<file path="config.mk">
export PLATFORM = asap7
export DESIGN_NAME = player_ctrl
export DESIGN_NICKNAME = d
export VERILOG_FILES = /design/src/rtl/game_pkg.sv /design/src/rtl/key_debounce.sv /design/src/rtl/player_ctrl.sv
export SDC_FILE = /design/constraint.sdc
export NUM_CORES = 1
export LEC_CHECK = 0
export ABC_AREA = 1
export BUFFER_PORTS_ARGS = -buffer_cell BUFx2_ASAP7_75t_R
export CAP_MARGIN = 25
export CORE_ASPECT_RATIO = 1.2
export CORE_UTILIZATION = 65
export CORNER = BC
export DETAILED_ROUTE_END_ITERATION = 8
export GPL_TIMING_DRIVEN = 0
export PLACE_DENSITY = 0.95
export SLEW_MARGIN = 20
export SYNTH_ARGS = -nofsm -noshare
export SYNTH_HDL_FRONTEND = slang
export SYNTH_SLANG_ARGS = --single-unit
</file>
<file path="constraint.sdc">
# times in ps, capacitances in fF
create_clock -name iCLK -period 350 [get_ports iCLK]
set_input_delay 35 -clock iCLK [delete_from_list [all_inputs] [get_ports iCLK]]
set_output_delay 35 -clock iCLK [all_outputs]
set_load 1 [all_outputs]
</file>
<file path="src/rtl/game_pkg.sv">
// Shared game definitions: screen/ship geometry defaults, shot state encoding
// and the alien block layout constants used by the downstream alien logic.
package game_pkg;

    localparam int COORD_W      = 10;

    localparam int SCREEN_W_DEF = 640;
    localparam int SCREEN_H_DEF = 480;
    localparam int SHIP_W_DEF   = 32;
    localparam int SHIP_Y_DEF   = 440;

    localparam int ALIEN_ROWS   = 4;
    localparam int ALIEN_COLS   = 8;
    localparam int ALIEN_W      = 24;
    localparam int ALIEN_H      = 16;
    localparam int ALIEN_GAP    = 8;

    typedef enum logic {
        SHOT_IDLE = 1'b0,
        SHOT_FLY  = 1'b1
    } shot_state_e;

endpackage

</file>
<file path="src/rtl/key_debounce.sv">
// One pushbutton: 2-FF synchronizer, consecutive-cycle debounce, and a
// one-cycle pulse when the accepted level falls (button pressed).
module key_debounce #(
    parameter int DEBOUNCE_CYC = 250000
) (
    input  logic iCLK,
    input  logic iRST,
    input  logic iKEY_N,
    output logic oLEVEL,
    output logic oPRESS
);
    localparam int CNT_W = $clog2(DEBOUNCE_CYC + 1);
    localparam logic [CNT_W-1:0] CNT_LAST = CNT_W'(DEBOUNCE_CYC - 1);

    logic             r_sync1;
    logic             r_sync2;
    logic             r_level;
    logic             r_press;
    logic [CNT_W-1:0] r_cnt;

    always_ff @(posedge iCLK) begin
        if (iRST) begin
            r_sync1 <= 1'b1;
            r_sync2 <= 1'b1;
            r_level <= 1'b1;
            r_press <= 1'b0;
            r_cnt   <= '0;
        end else begin
            r_sync1 <= iKEY_N;
            r_sync2 <= r_sync1;
            r_press <= 1'b0;
            if (r_sync2 != r_level) begin
                // The last mismatching cycle flips the level; a press is a 1->0 flip
                if (r_cnt == CNT_LAST) begin
                    r_level <= r_sync2;
                    r_press <= r_level;
                    r_cnt   <= '0;
                end else begin
                    r_cnt <= r_cnt + CNT_W'(1);
                end
            end else begin
                r_cnt <= '0;
            end
        end
    end

    assign oLEVEL = r_level;
    assign oPRESS = r_press;

endmodule

</file>
<file path="src/rtl/player_ctrl.sv">
// Player ship movement and single-shot launcher driven by debounced keys,
// advancing once per frame tick.
module player_ctrl
    import game_pkg::*;
#(
    parameter int SCREEN_W     = SCREEN_W_DEF,
    parameter int SHIP_W       = SHIP_W_DEF,
    parameter int SHIP_Y       = SHIP_Y_DEF,
    parameter int SHIP_STEP    = 4,
    parameter int SHOT_STEP    = 8,
    parameter int DEBOUNCE_CYC = 250000
) (
    input  logic               iCLK,
    input  logic               iRST,
    input  logic               iKEY_LEFT_N,
    input  logic               iKEY_RIGHT_N,
    input  logic               iKEY_FIRE_N,
    input  logic               iFRAME_TICK,
    input  logic               iHIT,
    output logic [COORD_W-1:0] oSHIP_X,
    output logic [COORD_W-1:0] oSHOT_X,
    output logic [COORD_W-1:0] oSHOT_Y,
    output logic               oSHOT_ACTIVE,
    output logic               oFIRE_PULSE
);
    localparam int X_MAX = SCREEN_W - SHIP_W;

    logic w_left_lvl, w_left_press;
    logic w_right_lvl, w_right_press;
    logic w_fire_lvl, w_fire_press;
    logic w_unused_ok;

    key_debounce #(.DEBOUNCE_CYC(DEBOUNCE_CYC)) u_key_left (
        .iCLK(iCLK), .iRST(iRST), .iKEY_N(iKEY_LEFT_N),
        .oLEVEL(w_left_lvl), .oPRESS(w_left_press)
    );
    key_debounce #(.DEBOUNCE_CYC(DEBOUNCE_CYC)) u_key_right (
        .iCLK(iCLK), .iRST(iRST), .iKEY_N(iKEY_RIGHT_N),
        .oLEVEL(w_right_lvl), .oPRESS(w_right_press)
    );
    key_debounce #(.DEBOUNCE_CYC(DEBOUNCE_CYC)) u_key_fire (
        .iCLK(iCLK), .iRST(iRST), .iKEY_N(iKEY_FIRE_N),
        .oLEVEL(w_fire_lvl), .oPRESS(w_fire_press)
    );

    assign w_unused_ok = &{1'b0, w_left_press, w_right_press, w_fire_lvl};

    // Saturating one-frame ship move; opposing keys cancel
    function automatic logic [COORD_W-1:0] f_ship_step(
        input logic [COORD_W-1:0] x,
        input logic               left,
        input logic               right
    );
        logic [COORD_W:0] w_sum;
        w_sum = {1'b0, x} + (COORD_W + 1)'(SHIP_STEP);
        if (left && !right)
            return (x < COORD_W'(SHIP_STEP)) ? '0 : x - COORD_W'(SHIP_STEP);
        if (right && !left)
            return (w_sum > (COORD_W + 1)'(X_MAX)) ? COORD_W'(X_MAX) : w_sum[COORD_W-1:0];
        return x;
    endfunction

    logic [COORD_W-1:0] r_ship_x;
    logic [COORD_W-1:0] r_shot_x;
    logic [COORD_W-1:0] r_shot_y;
    logic               r_pend;
    logic               r_fire_pulse;
    shot_state_e        r_state;

    always_ff @(posedge iCLK) begin
        if (iRST)
            r_ship_x <= COORD_W'(X_MAX / 2);
        else if (iFRAME_TICK)
            r_ship_x <= f_ship_step(r_ship_x, ~w_left_lvl, ~w_right_lvl);
    end

    always_ff @(posedge iCLK) begin
        if (iRST) begin
            r_state      <= SHOT_IDLE;
            r_shot_x     <= '0;
            r_shot_y     <= '0;
            r_pend       <= 1'b0;
            r_fire_pulse <= 1'b0;
        end else begin
            r_fire_pulse <= 1'b0;
            case (r_state)
                SHOT_IDLE: begin
                    // Launch from the ship position as it was before this tick's move
                    if (iFRAME_TICK && r_pend) begin
                        r_state      <= SHOT_FLY;
                        r_shot_x     <= r_ship_x + COORD_W'(SHIP_W / 2 - 1);
                        r_shot_y     <= COORD_W'(SHIP_Y - 8);
                        r_pend       <= 1'b0;
                        r_fire_pulse <= 1'b1;
                    end else if (w_fire_press) begin
                        r_pend <= 1'b1;
                    end
                end
                SHOT_FLY: begin
                    if (iHIT)
                        r_state <= SHOT_IDLE;
                    else if (iFRAME_TICK) begin
                        if (r_shot_y < COORD_W'(SHOT_STEP))
                            r_state <= SHOT_IDLE;
                        else
                            r_shot_y <= r_shot_y - COORD_W'(SHOT_STEP);
                    end
                end
                default: r_state <= SHOT_IDLE;
            endcase
        end
    end

    assign oSHIP_X      = r_ship_x;
    assign oSHOT_X      = r_shot_x;
    assign oSHOT_Y      = r_shot_y;
    assign oSHOT_ACTIVE = (r_state == SHOT_FLY);
    assign oFIRE_PULSE  = r_fire_pulse;

endmodule
</file>
# Word level (Yosys, flattened, before mapping)

Cells that the tools add are included.
Widths: inputs -> output; s select.

Register bits: 97
Bits in latches: 0
Memory bits (writable): 0
Memory bits (read-only): 0
Input port bits: 7
Output and inout bits: 32
Logic and storage cells: 88
Memories: 0

Add/subtract/negate cells: 7
$mul: 0
Divide/modulo/power cells: 0
Order comparisons: 3
Equality and inequality tests: 10
Shifts and indexed selects: 0
Mux-type cells: 25
Bitwise logic cells: 7
Reductions and logical operators: 17

Operators with widths:

| operator              | number |
|---|---|
| $mux 10               | 10 |
| $add 18x1->18 const B | 3 |
| $eq 18x18->1 const B  | 3 |
| $pmux 10 s2           | 1 |
| $mux 1                | 13 |
| $reduce_and 2->1      | 6 |
| $reduce_or 3->1       | 4 |
| $add 10x3->11 const B | 1 |
| $gt 11x10->1 const B  | 1 |
| $add 10x4->10 const B | 1 |
| $lt 10x3->1 const B   | 1 |
| $lt 10x4->1 const B   | 1 |
| $sub 10x3->10 const B | 1 |
| $sub 10x4->10 const B | 1 |
| $ne 2x2->1 const B    | 4 |
| $not 1->1             | 7 |
| $reduce_and 4->1      | 1 |
| $reduce_bool 2->1     | 2 |
| $logic_and 1x1->1     | 3 |
| $ne 1x1->1            | 3 |
| $pmux 1 s2            | 1 |
| $reduce_or 2->1       | 1 |

# Depth between registers and ports, before layout

Gate-level depths: netlist of the first run.

Depth after elaboration: 10
Gate-level depth with buffers: 10
Depth with buffers taken out: 10

# Hierarchy

Synthesis of the first run repeated with hierarchy kept, for this count alone.

Cells, all modules: 663
Area total of the unflattened synthesis: 84.520 µm²

By module, submodules not included:

| module       | times used | cells an instance | area an instance (µm²) | seq. area each (µm²) |
|---|---|---|---|---|
| key_debounce | 3          | 142               | 18.692                 | 6.415 |
| player_ctrl  | 1          | 237               | 28.446                 | 8.748 |

# Worst setup path after synthesis of the first run

No wires, ideal clock.

Path type: reg-to-reg
From: register u_key_left.r_cnt[0]
To: register u_key_left.r_cnt[11]
Library setup time: 15.1 ps
Data arrival time: 184.3 ps
Data required time: 334.9 ps
Path slack: 150.5 ps
Cell stages (with the launch flop): 11
Buffers on the path: 1
Period minus slack after synthesis: 199.5 ps
Cell sequence: DFFHQNx1 -> NOR2x2 -> NAND2x2 -> NOR2x2 -> NAND2x2 -> NOR2x2 -> NAND2x2 -> AND2x4 -> BUFx6f -> AND2x2 -> OA21x2

Cells in the longest elaborated chain, start to end: 2
Elaborated cells on any way between the ends: 3
Classes of those cells: add/sub (1); eq/ne (1); reduce/logical (1)

Ends and longest elaborated chain:

| item                                                                  | RTL line           | text |
|---|---|---|
| from (decl)                                                           | key_debounce.sv:19 | `logic [CNT_W-1:0] r_cnt;` |
| from (signal assigned)                                                | key_debounce.sv:39 | `r_cnt <= r_cnt + CNT_W'(1);` |
| parallel branches: the longest is 2 deep, another holds $add 18x1->18 | --                 |  |

Parallel ways; which one is timed is not known.
A chain may end at the register's enable or synchronous reset.

# Worst setup path after layout of the first run

From: register r_ship_x[3] (netlist: oSHIP_X[3])
To: register r_ship_x[0] (netlist: oSHIP_X[0])

Cells in the longest elaborated chain, start to end: 6
Elaborated cells on any way between the ends: 9
Classes of those cells: add/sub (1); order compare (2); mux (6)

Ends and longest elaborated chain:

| item                                         | RTL line                             | text |
|---|---|---|
| from (decl)                                  | player_ctrl.sv:63                    | `logic [COORD_W-1:0] r_ship_x;` |
| from (signal assigned)                       | player_ctrl.sv:72                    | `r_ship_x <= COORD_W'(X_MAX / 2);` |
| from (signal assigned)                       | player_ctrl.sv:74                    | `r_ship_x <= f_ship_step(r_ship_x, ~w_left_lvl, ~w_right_lvl);` |
| $add 10x3->11 or $lt 10x3->1 (tied branches) | player_ctrl.sv:55, player_ctrl.sv:57 |  |
| $gt 11x10->1 or $mux 10 (tied branches)      | player_ctrl.sv:59, player_ctrl.sv:57 |  |
| $mux 10 (on tied branches)                   | player_ctrl.sv:59, player_ctrl.sv:56 |  |
| $mux 10                                      | player_ctrl.sv:58                    | `if (right && !left)` |
| $mux 10                                      | player_ctrl.sv:60                    | `return x;` |
| $mux 10 (*)                                  | player_ctrl.sv:58                    |  |

Every way passes the cells marked *; elsewhere a longest branch is shown, timed or not. The select of a mux whose other input is x is not followed.

==> impl_results.md, run 1 <==
- Status: completed
- Startpoint types: flip-flop
- Post-route cell area: 78.6 um^2
- Post-layout minimum cycle time: 211 ps
- Die W: around 12 um
- RD Place Congestion: between 0.5 and 0.6
- Initial core utilization: about two thirds
- Dpl cells: around 700
- Max Slew Vio Count: 0
- Design Power: between 600 and 700 uW
- Levels on crit path: 8
- Die height: around 13 um
- First-pass GRT wire length: about 1900 um
- Mapped Avg Cell Area: approximately 0.12 um^2
- Average wire per standard cell: about 1.5 um
- P_leak: 51.1 nW
- Critical Path AT: 251 ps
- I/O Pins: 39
- # diodes: 0
- Slowest CP cell: DFFHQNx1
- Worst Hold Slack: roughly 8 ps
- Cell family with most CP delay: simple AND/OR/NAND/NOR gates
- CTS Buffer Depth: 2
- Clock Power Share: between 30% and 40%
- CP Capture Type: flip-flop
- Multi-input gate area: between 30 and 40 um^2
- Skew-Pair Late Insertion Delay: slightly below 50 ps
- Sw Pwr: 156 uW
- Grt M3 use: 20.6%
- Setup TNS: 0 ps
- P per Cell Area: about 8400 nW/um^2
- Grt M2 use: between 15 and 20%
- Register area: between 20 and 30 um^2
- Area of the die: roughly 160 um^2
- Net Sw Frac: between 20% and 30%
- CTS buffer count: 9
- Layout cell share with drive strength beyond 1: 27.7%
- Overflow after GRT: 0
- Sequential fraction of the synthesis area: a little under two fifths
- Routed via count: 4596
- RSZ-0062 raised after global routing: false
- Worst path bufs/invs: 2
- Clock slew at reported path FFs: 22 ps
- IO buf count: 35
- R2R cell count: 8
- Largest net degree at the start of global routing: 16
- DR pass1 iterations: 3
- Max-cap violations: 0
- Post-route DRC: 0
- Final setup viols: 0
- Clock Skews: roughly 3.8 ps
- CTS Sinks: 94
- Vias per inst: between 6 and 7
- Drt first-iter violations: approximately 120
- M4 Track Usage GR: 2.75%
- Sequential share of power: around 61%
- CTS tree: built
- Busiest grt layer: M3
- Non-filler instance count after layout: 715
- HP Class: input pin to flip-flop
- Synth Cell Area: approximately 70 um^2
- Vias in the first global route: ~4600
- Critical Path RT: between 300 and 400 ps
- Nets: between 600 and 700
- Max incr delay on CP: between 50 and 60 ps
- Area after DPL: ~77 um^2
- Fin. Hold Viols: 0
- Tcrit/Tclk final: about three fifths
- Ys Warns: 1
- Flops & latches, synth: 94
- Netlist cell types: 38
- Most frequent cells in the layout: INVx1 (95), DFFHQNx1 (94), NAND2x1 (55)
- Relative slew slack: roughly three quarters
- Dpl hpwl: between 800 and 900 um
- Routed Wire Length: ~1100 um
- Syn Inst Count: around 580
- Core Area: roughly 110 um^2
- Num rows: 42
- GRT Util Overall: approximately 9.1%
- Internal Dissipation: between 500 and 600 uW
- Crit-path cells: NOR2x2 > NAND3x2 > OR2x2 > AND2x2 > INVx2 > AOI21x1 > INVx2 > AOI21x1
- Area Overhead vs Synth: 9.77%
- Peak VDD IR: between 0.003 and 0.004 V
- Most common cell after layout, fill and taps aside: INVx1
- Fillers: a little under 500
- ANT nets after route: 0
- Max FO, Critical Path: 5
- Combinational Power Share: ~2.5%
- F_max: between 4000 and 5000 MHz
- H-tree depth: 3
- Slew @ Worst Pin: 84.0 ps
- Crit Path Category: flip-flop to flip-flop
- Clock root cell: BUFx4
- Hold Path Stages: 3
-- per-stage QoR --
stage / setup WS, ps / util (%)
global route: 130 / 72.9
floorplan: 151 / -
detailed placement: 140 / 71.2
CTS: 139 / 72.9
finish: 139 / 72.9
global placement: 142 / 71.2
-- area by class of cell --
| type | count | share of cell area, % |
|---|---|---|
| buffer | 17 | 2.00 |
| clock inverter | 3 | 0.390 |
| timing repair buffer | 38 | 3.52 |
| inverter | 105 | 6.07 |
| tap | 84 | 3.12 |
| tie | 3 | 0.167 |
| sequential | 94 | 34.9 |
| clock buffer | 13 | 1.76 |
| multi-input combinational | 358 | 48.1 |
-- routing by layer --
metal | vias up | wire length [um]
M5 | 0 | 35
M3 | 166 | 606
M4 | 43 | 62
M7 | - | 0
M6 | 0 | 0
M1 | 1934 | -
M2 | 2453 | 390
-- cell usage after synthesis --
cell type	n	area share [%]
XOR2x1	1	0.24
AO21x1	24	2.9
AO32x1	5	0.81
BUFx4f	1	0.16
XNOR2x2	3	0.67
NAND3x2	1	0.41
BUFx6f	3	0.61
INVx2	9	0.73
AND3x1	37	4.5
AND4x1	8	1.1
NOR3x1	5	1.1
AOI22x1	1	0.20
OAI21x1	27	4.4
OR4x1	12	1.7
NOR2x1	46	5.6
NAND3x1	6	1.3
AND2x2	25	3.1
BUFx3	5	0.61
DFFHQNx1	94	38
OR2x2	7	0.86
NAND2x2	6	1.2
AO22x1	4	0.73
BUFx2	8	0.81
TIELOx1	1	0.061
AOI21x1	29	4.7
OA21x2	20	2.9
NAND2x1	55	6.7
XOR2x2	14	3.1
AND2x4	2	0.41
AO221x1	1	0.20
OR5x1	2	0.33
AND3x2	3	0.43
AOI211x1	1	0.24
INVx4	1	0.12
INVx1	95	5.8
AND3x4	2	0.57
OA211x2	1	0.16
NOR2x2	10	2.0
-- path summary, 6_finish.rpt --
kind                            slack (ps)                             to                           from
worst min-delay path                     8        oSHOT_ACTIVE$_SDFF_PP0_                    iFRAME_TICK
worst min register to register          29  u_key_left.r_sync2$_SDFF_PP1_  u_key_left.r_sync1$_SDFF_PP1_
worst max register to register         139        oSHIP_X[0]$_SDFFE_PP0P_        oSHIP_X[3]$_SDFFE_PP0P_
worst max-delay path                   139        oSHIP_X[0]$_SDFFE_PP0P_        oSHIP_X[3]$_SDFFE_PP0P_
-- sequential cells by signal, summed over array words and instances (netlist names), 7 cells and up --
signal / count
u_key_left.r_cnt: 18
oSHIP_X: 10
oSHOT_Y: 7
u_key_fire.r_cnt: 18
oSHOT_X: 10
u_key_right.r_cnt: 18
-- worst register-to-register path: stages (launching register included) --
cell and delay (ps):
DFFHQNx1 59, NOR2x2 25, NAND3x2 27, OR2x2 20
AND2x2 18, INVx2 7, AOI21x1 20, INVx2 14
AOI21x1 11
-- power groups by stage --
stage               Sequential (mW)  Combinational [mW]  Clock [mW]
detailed placement            0.421              0.0157           0
CTS                           0.404              0.0164       0.242
global route                  0.404              0.0172       0.252
global placement              0.421              0.0155           0
floorplan                     0.421              0.0122           0
finish                        0.404              0.0164       0.241
-- repair_timing --
action | CTS | global route
hold buffers | 3 | 0
setup buffers | 0 | 0
gates resized for setup | 0 | 0
endpoints found under the hold margin | 3 | 0
-- kinds of logic after synthesis --
| logic type | share of synthesized area, % |
|---|---|
| AND/OR/NAND/NOR | 31.5 |
| buffers and inverters | 8.86 |
| AO/OA/AOI/OAI | 17.3 |
| flip-flops | 38.3 |
| XOR/XNOR | 4.05 |
| other | 0.0611 |
No activity file was read; power rests on OpenSTA's default activity.
==> inputs of run 2 (changes only) <==
Settings changed: CORE_UTILIZATION 65 to 61, PLACE_DENSITY 0.95 to 0.9.
Clock period 350 ps to 200 ps, I/O delays scaled along.
==> impl_results.md, run 2 (synthesis results as in run 1) <==
- Initial core utilization: 62.8%
- Vias per inst: between 6 and 7
- Tcrit/Tclk final: 100%
- P_leak: 56.2 nW
- I/O Pins: 39
- RSZ-0062 raised after global routing: true
- Nets: around 670
- IO buf count: 35
- R2r endpoint: oSHIP_X[1]$_SDFFE_PP0P_
- Num rows: 43
- P per Cell Area: around 15000 nW/um^2
- Slew @ Worst Pin: about 54 ps
- Relative slew slack: 83.1%
- Max FO, Critical Path: 6
- Most frequent cells in the layout: INVx1 (95), DFFHQNx1 (91), BUFx2 (52)
- Peak VDD IR: between 0.006 and 0.007 V
- Clock root cell: BUFx4
- Regs by FF count: u_key_fire.r_cnt x18, u_key_left.r_cnt x18, u_key_right.r_cnt x18
- Max-cap violations: 0
- R2R cell count: 6
- F_max: approximately 5000 MHz
- Final setup viols: 1
- Average wire per standard cell: 1.49 um
- HP Class: input pin to flip-flop
- Most common cell after layout, fill and taps aside: INVx1
- Final critical-path setup slack: -0.123 ps
- Area Overhead vs Synth: 14.9%
- ANT nets after route: 0
- CTS Buffer Depth: 2
- Dpl hpwl: just over 800 um
- Utilization after layout: just over 70%
- CTS buffer count: 9
- Status: finished, violations left
- Critical Path AT: roughly 240 ps
- Worst Hold Slack: 2.65 ps
- H-tree depth: 3
- Overflow after GRT: 0
- Reg2reg start: oSHIP_X[3]$_SDFFE_PP0P_
- # diodes: 0
- Clock slew at reported path FFs: between 20 and 25 ps
- Worst Hold Path EP: u_key_fire.oPRESS$_SDFF_PP0_
- Largest net degree at the start of global routing: 19
- Max Slew Vio Count: 0
- Routed Wire Length: about 1100 um
- CTS tree: built
- Post-layout minimum cycle time: about 200 ps
- Design Power: between 1 and 1.5 mW
- Failing checks: negative setup slack
- GRT Util Overall: under 10%
- Hold Path Stages: 4
- Routed via count: ~4800
- Layout cell share with drive strength beyond 1: ~33%
- Skew-Pair Late Insertion Delay: 49 ps
- RD Place Congestion: 0.515
- Core Area: approximately 110 um^2
- First-pass GRT wire length: roughly 1900 um
- Area of the die: 165 um^2
- Critical Path RT: roughly 240 ps
- Post-route DRC: 0
- Drt first-iter violations: between 90 and 100
- Setup slack, reg-to-reg: -0.1 ps
- CP Capture Type: flip-flop
- Crit Path Category: flip-flop to flip-flop
- Die height: around 14 um
- Fin. Hold Viols: 0
- Startpoint types: flip-flop
- Die W: between 10 and 15 um
- Vias in the first global route: between 4000 and 5000
- DR pass1 iterations: 3
- Hold wc startpoint: iRST
- Clock Skews: 3.45 ps
- CTS Sinks: 94
[run 2: changes by cell type in the layout (fill, tap and decap cells not counted), sizes merged]
| cell | previous run | this run |
|---|---|---|
| INV | 108 | 109 |
| BUF | 68 | 99 |
[run 2: critical path, cell delays in order, from the launching register on]
cell,delay (ps)
DFFHQNx2,57
NAND3x1,28
NOR3x1,24
NAND3x1,21
OAI21x1,23
AND2x2,29
AOI21x1,9
[run 2: worst max-delay path by stage]
stage,cells past startpoint,to,start
2_1_floorplan,10,u_key_left.r_cnt[11]$_SDFF_PP0_,u_key_left.r_cnt[0]$_SDFF_PP0_
3_3_place_gp,8,oSHIP_X[0]$_SDFFE_PP0P_,oSHIP_X[3]$_SDFFE_PP0P_
3_5_place_dp,8,oSHIP_X[1]$_SDFFE_PP0P_,oSHIP_X[3]$_SDFFE_PP0P_
4_1_cts,7,u_key_fire.r_cnt[17]$_SDFF_PP0_,u_key_fire.r_cnt[0]$_SDFF_PP0_
5_1_grt,6,oSHIP_X[1]$_SDFFE_PP0P_,oSHIP_X[3]$_SDFFE_PP0P_
6_report,6,oSHIP_X[1]$_SDFFE_PP0P_,oSHIP_X[3]$_SDFFE_PP0P_
[run 2: per-layer routing]
layer	track usage, %	vias up	wire (um)	share of wire [%]
M1	-	1997	-	-
M2	17.7	2580	399	36
M3	18.9	192	610	55
M4	2.03	30	74	6.6
M5	2.92	0	29	2.6
M6	0	0	0	0
M7	0	-	0	0
[run 2: power breakdown]
| group | internal, mW | leakage [nW] | total, mW | switching (mW) |
|---|---|---|---|---|
| Clock | 0.205 | 1.50 | 0.454 | 0.250 |
| Sequential | 0.705 | 15.2 | 0.707 | 0.00220 |
| Combinational | 0.0145 | 39.4 | 0.0327 | 0.0182 |
[run 2: what timing repair did]
| item | in CTS | in global routing |
|---|---|---|
| endpoints found under the setup margin | 30 | 16 |
| hold buffers | 7 | 1 |
| setup buffers | 17 | 11 |
| pin swaps | 9 | 11 |
| endpoints found under the hold margin | 4 | 1 |
| resized for setup | 3 | 8 |
[run 2: metrics by stage]
stage                     setup slack, ps  instance area, um^2  instances  setup TNS [ps]
final                              -0.123                 82.3        749          -0.123
after global placement              -8.84                 76.7        698            -130
after detailed placement            -11.6                 76.7        698            -201
after floorplan                     0.535                 71.7        577               0
after global routing                -4.04                 82.3        749           -18.1
after CTS                            1.10                 80.8        737               0
[run 2: area by class of cell]
type / instances / area, um^2
plain buffers: 16 / 1.49
clock buffers: 12 / 1.55
clock inverters: 4 / 0.321
fillers: 516 / 31.8
inverters: 105 / 4.77
multi-input cells: 358 / 38.2
flip-flops and latches: 94 / 27.5
well taps: 86 / 2.51
tie cells: 3 / 0.131
repair buffers: 71 / 5.88
==> inputs of run 3 (changes only) <==
Settings changed: CELL_PAD_IN_SITES_DETAIL_PLACEMENT set to 0, CELL_PAD_IN_SITES_GLOBAL_PLACEMENT set to 1, CORE_UTILIZATION 61 to 48.
==> impl_results.md, run 3 (synthesis results as in run 1) <==
- Status: completed
- P_leak: about 57 nW
- Area Overhead vs Synth: 16.8%
- Overflow after GRT: 0
- Vias per inst: ~6.2
- CTS Sinks: between 90 and 100
- GRT Util Overall: under 10%
- Pre-CTS worst setup slack: -11.1 ps
- Non-filler instance count after layout: about 760
- Area of the die: a little over 200 um^2
- Routed Wire Length: around 1100 um
- Most frequent cells in the layout: INVx1 (95), DFFHQNx1 (92), NAND2x1 (53)
- CTS Buffer Depth: 2
- Relative slew slack: 83.4%
- Largest net degree at the start of global routing: 19
- Slowest CP cell: DFFHQNx2
- Critical Path RT: 241 ps
- Clock slew at reported path FFs: approximately 21 ps
- Regs by FF count: u_key_fire.r_cnt x18, u_key_left.r_cnt x18, u_key_right.r_cnt x18
- H-tree depth: 3
- Max Slew Vio Count: 0
- Critical Path AT: 239 ps
- Clock Skews: 3.36 ps
- ANT nets after route: 0
- Initial core utilization: between 40% and 50%
- Average wire per standard cell: roughly 1.5 um
- Max-cap violations: 0
- Cell family with most CP delay: simple AND/OR/NAND/NOR gates
- Setup TNS: 0 ps
- Design Power: around 1.3 mW
- Fin. Hold Viols: 0
- Drt first-iter violations: 38
- Skew-Pair Late Insertion Delay: just under 50 ps
- CTS tree: built
- DR pass1 iterations: 3
- Crit Path Category: flip-flop to flip-flop
- Peak VDD IR: 0.00854 V
- Max incr delay on CP: ~55 ps
- Worst path bufs/invs: 1
- P per Cell Area: ~15000 nW/um^2
- Routed via count: between 4000 and 5000
- Reg2reg start: oSHIP_X[3]$_SDFFE_PP0P_
- Core Area: between 100 and 150 um^2
- F_max: 5050 MHz
- RSZ-0062 raised after global routing: true
- Hold wc startpoint: iRST
- Clock root cell: BUFx4
- RD Place Congestion: 0.511
- Num rows: ~50
- Dpl cells: between 700 and 800
- Nets: approximately 670
- IO buf count: 35
- Tcrit/Tclk final: approximately 100%
- Slew @ Worst Pin: 53.2 ps
- CTS buffer count: 9
- Die W: between 10 and 15 um
- Final setup viols: 0
- Final critical-path setup slack: 2.00 ps
- Startpoint types: flip-flop
- CP Capture Type: flip-flop
- Most common cell on crit path: NOR2x1
- First-pass GRT wire length: just under 2000 um
- Layout cell share with drive strength beyond 1: around 33%
- Post-layout minimum cycle time: 198 ps
- Max FO, Critical Path: 4
- Crit. Startpoint: oSHIP_X[3]$_SDFFE_PP0P_
- Multi-input gate area: ~38 um^2
- Post-route DRC: 0
- Fillers: approximately 760
- Register area: approximately 27 um^2
- I/O Pins: 39
- Die height: ~15 um
- Dpl hpwl: roughly 860 um
- Crit-path cells: BUFx6f > NAND2x2 > NOR2x2 > NOR2x1 > NAND2x1 > NOR2x1 > AND2x2 > XOR2x2 > AO22x2
- Utilization after layout: between 50 and 60%
- Vias in the first global route: roughly 4700
- Most common cell after layout, fill and taps aside: INVx1
- HP Class: input pin to flip-flop
- # diodes: 0
run 3: cell types whose count changed in the layout (fill, tap and decap cells not counted), sizes merged:
cell,change
CKINVDC,+1
INV,-3
BUF,+5
run 3: per-stage QoR:
| stage | hold WS (ps) | area, um^2 |
|---|---|---|
| after floorplan | 24.6 | 71.7 |
| after global placement | 30.5 | 77.1 |
| after detailed placement | 30.7 | 77.1 |
| after CTS | 0.668 | 81.7 |
| after global routing | 2.24 | 83.6 |
| final | 2.03 | 83.6 |
run 3: repair_timing:
item / CTS / global route
hold endpoints to repair: 4 / 0
gates resized for setup: 3 / 9
setup buffers: 16 / 16
endpoints found under the setup margin: 28 / 18
hold buffers: 8 / 0
pin swaps: 11 / 17
run 3: metal layers:
metal	share of wire [%]	global-route usage (%)	vias up	wire (um)
M5	3.7	3.06	0	42
M4	4.0	1.47	43	46
M2	36	13.6	2517	415
M7	0	0	-	0
M6	0	0	0	0
M3	56	16.3	136	642
M1	-	-	2004	-
run 3: worst reg2reg max path, stage by stage (launching register included):
cell	delay (ps)
DFFHQNx2	55
BUFx6f	19
NAND2x2	11
NOR2x2	10
NOR2x1	12
NAND2x1	15
NOR2x1	13
AND2x2	17
XOR2x2	24
AO22x2	15
run 3: where the power goes:
part,switching (mW),internal (mW),leakage [nW]
logic,0.0183,0.0146,40.3
clock network,0.249,0.288,2.01
registers,0.00207,0.705,15.2
run 3: area by class of cell:
| type | count | area share [%] |
|---|---|---|
| Buffer | 16 | 1.92 |
| Clock buffer | 13 | 2.51 |
| Clock inverter | 2 | 0.471 |
| Inverter | 105 | 5.70 |
| Multi-Input combinational cell | 358 | 45.7 |
| Sequential cell | 94 | 32.8 |
| Tap cell | 98 | 3.42 |
| Tie cell | 3 | 0.157 |
| Timing Repair Buffer | 75 | 7.30 |
run 3: final timing paths:
path                                         to  slack (ps)  cells after the start
setup reg to reg        oSHOT_X[9]$_SDFFE_PP0P_           2                      9
hold reg to reg   u_key_left.r_sync2$_SDFF_PP1_          29                      1
setup / recovery        oSHOT_X[9]$_SDFFE_PP0P_           2                      9
hold / removal     u_key_fire.oPRESS$_SDFF_PP0_           2                      4
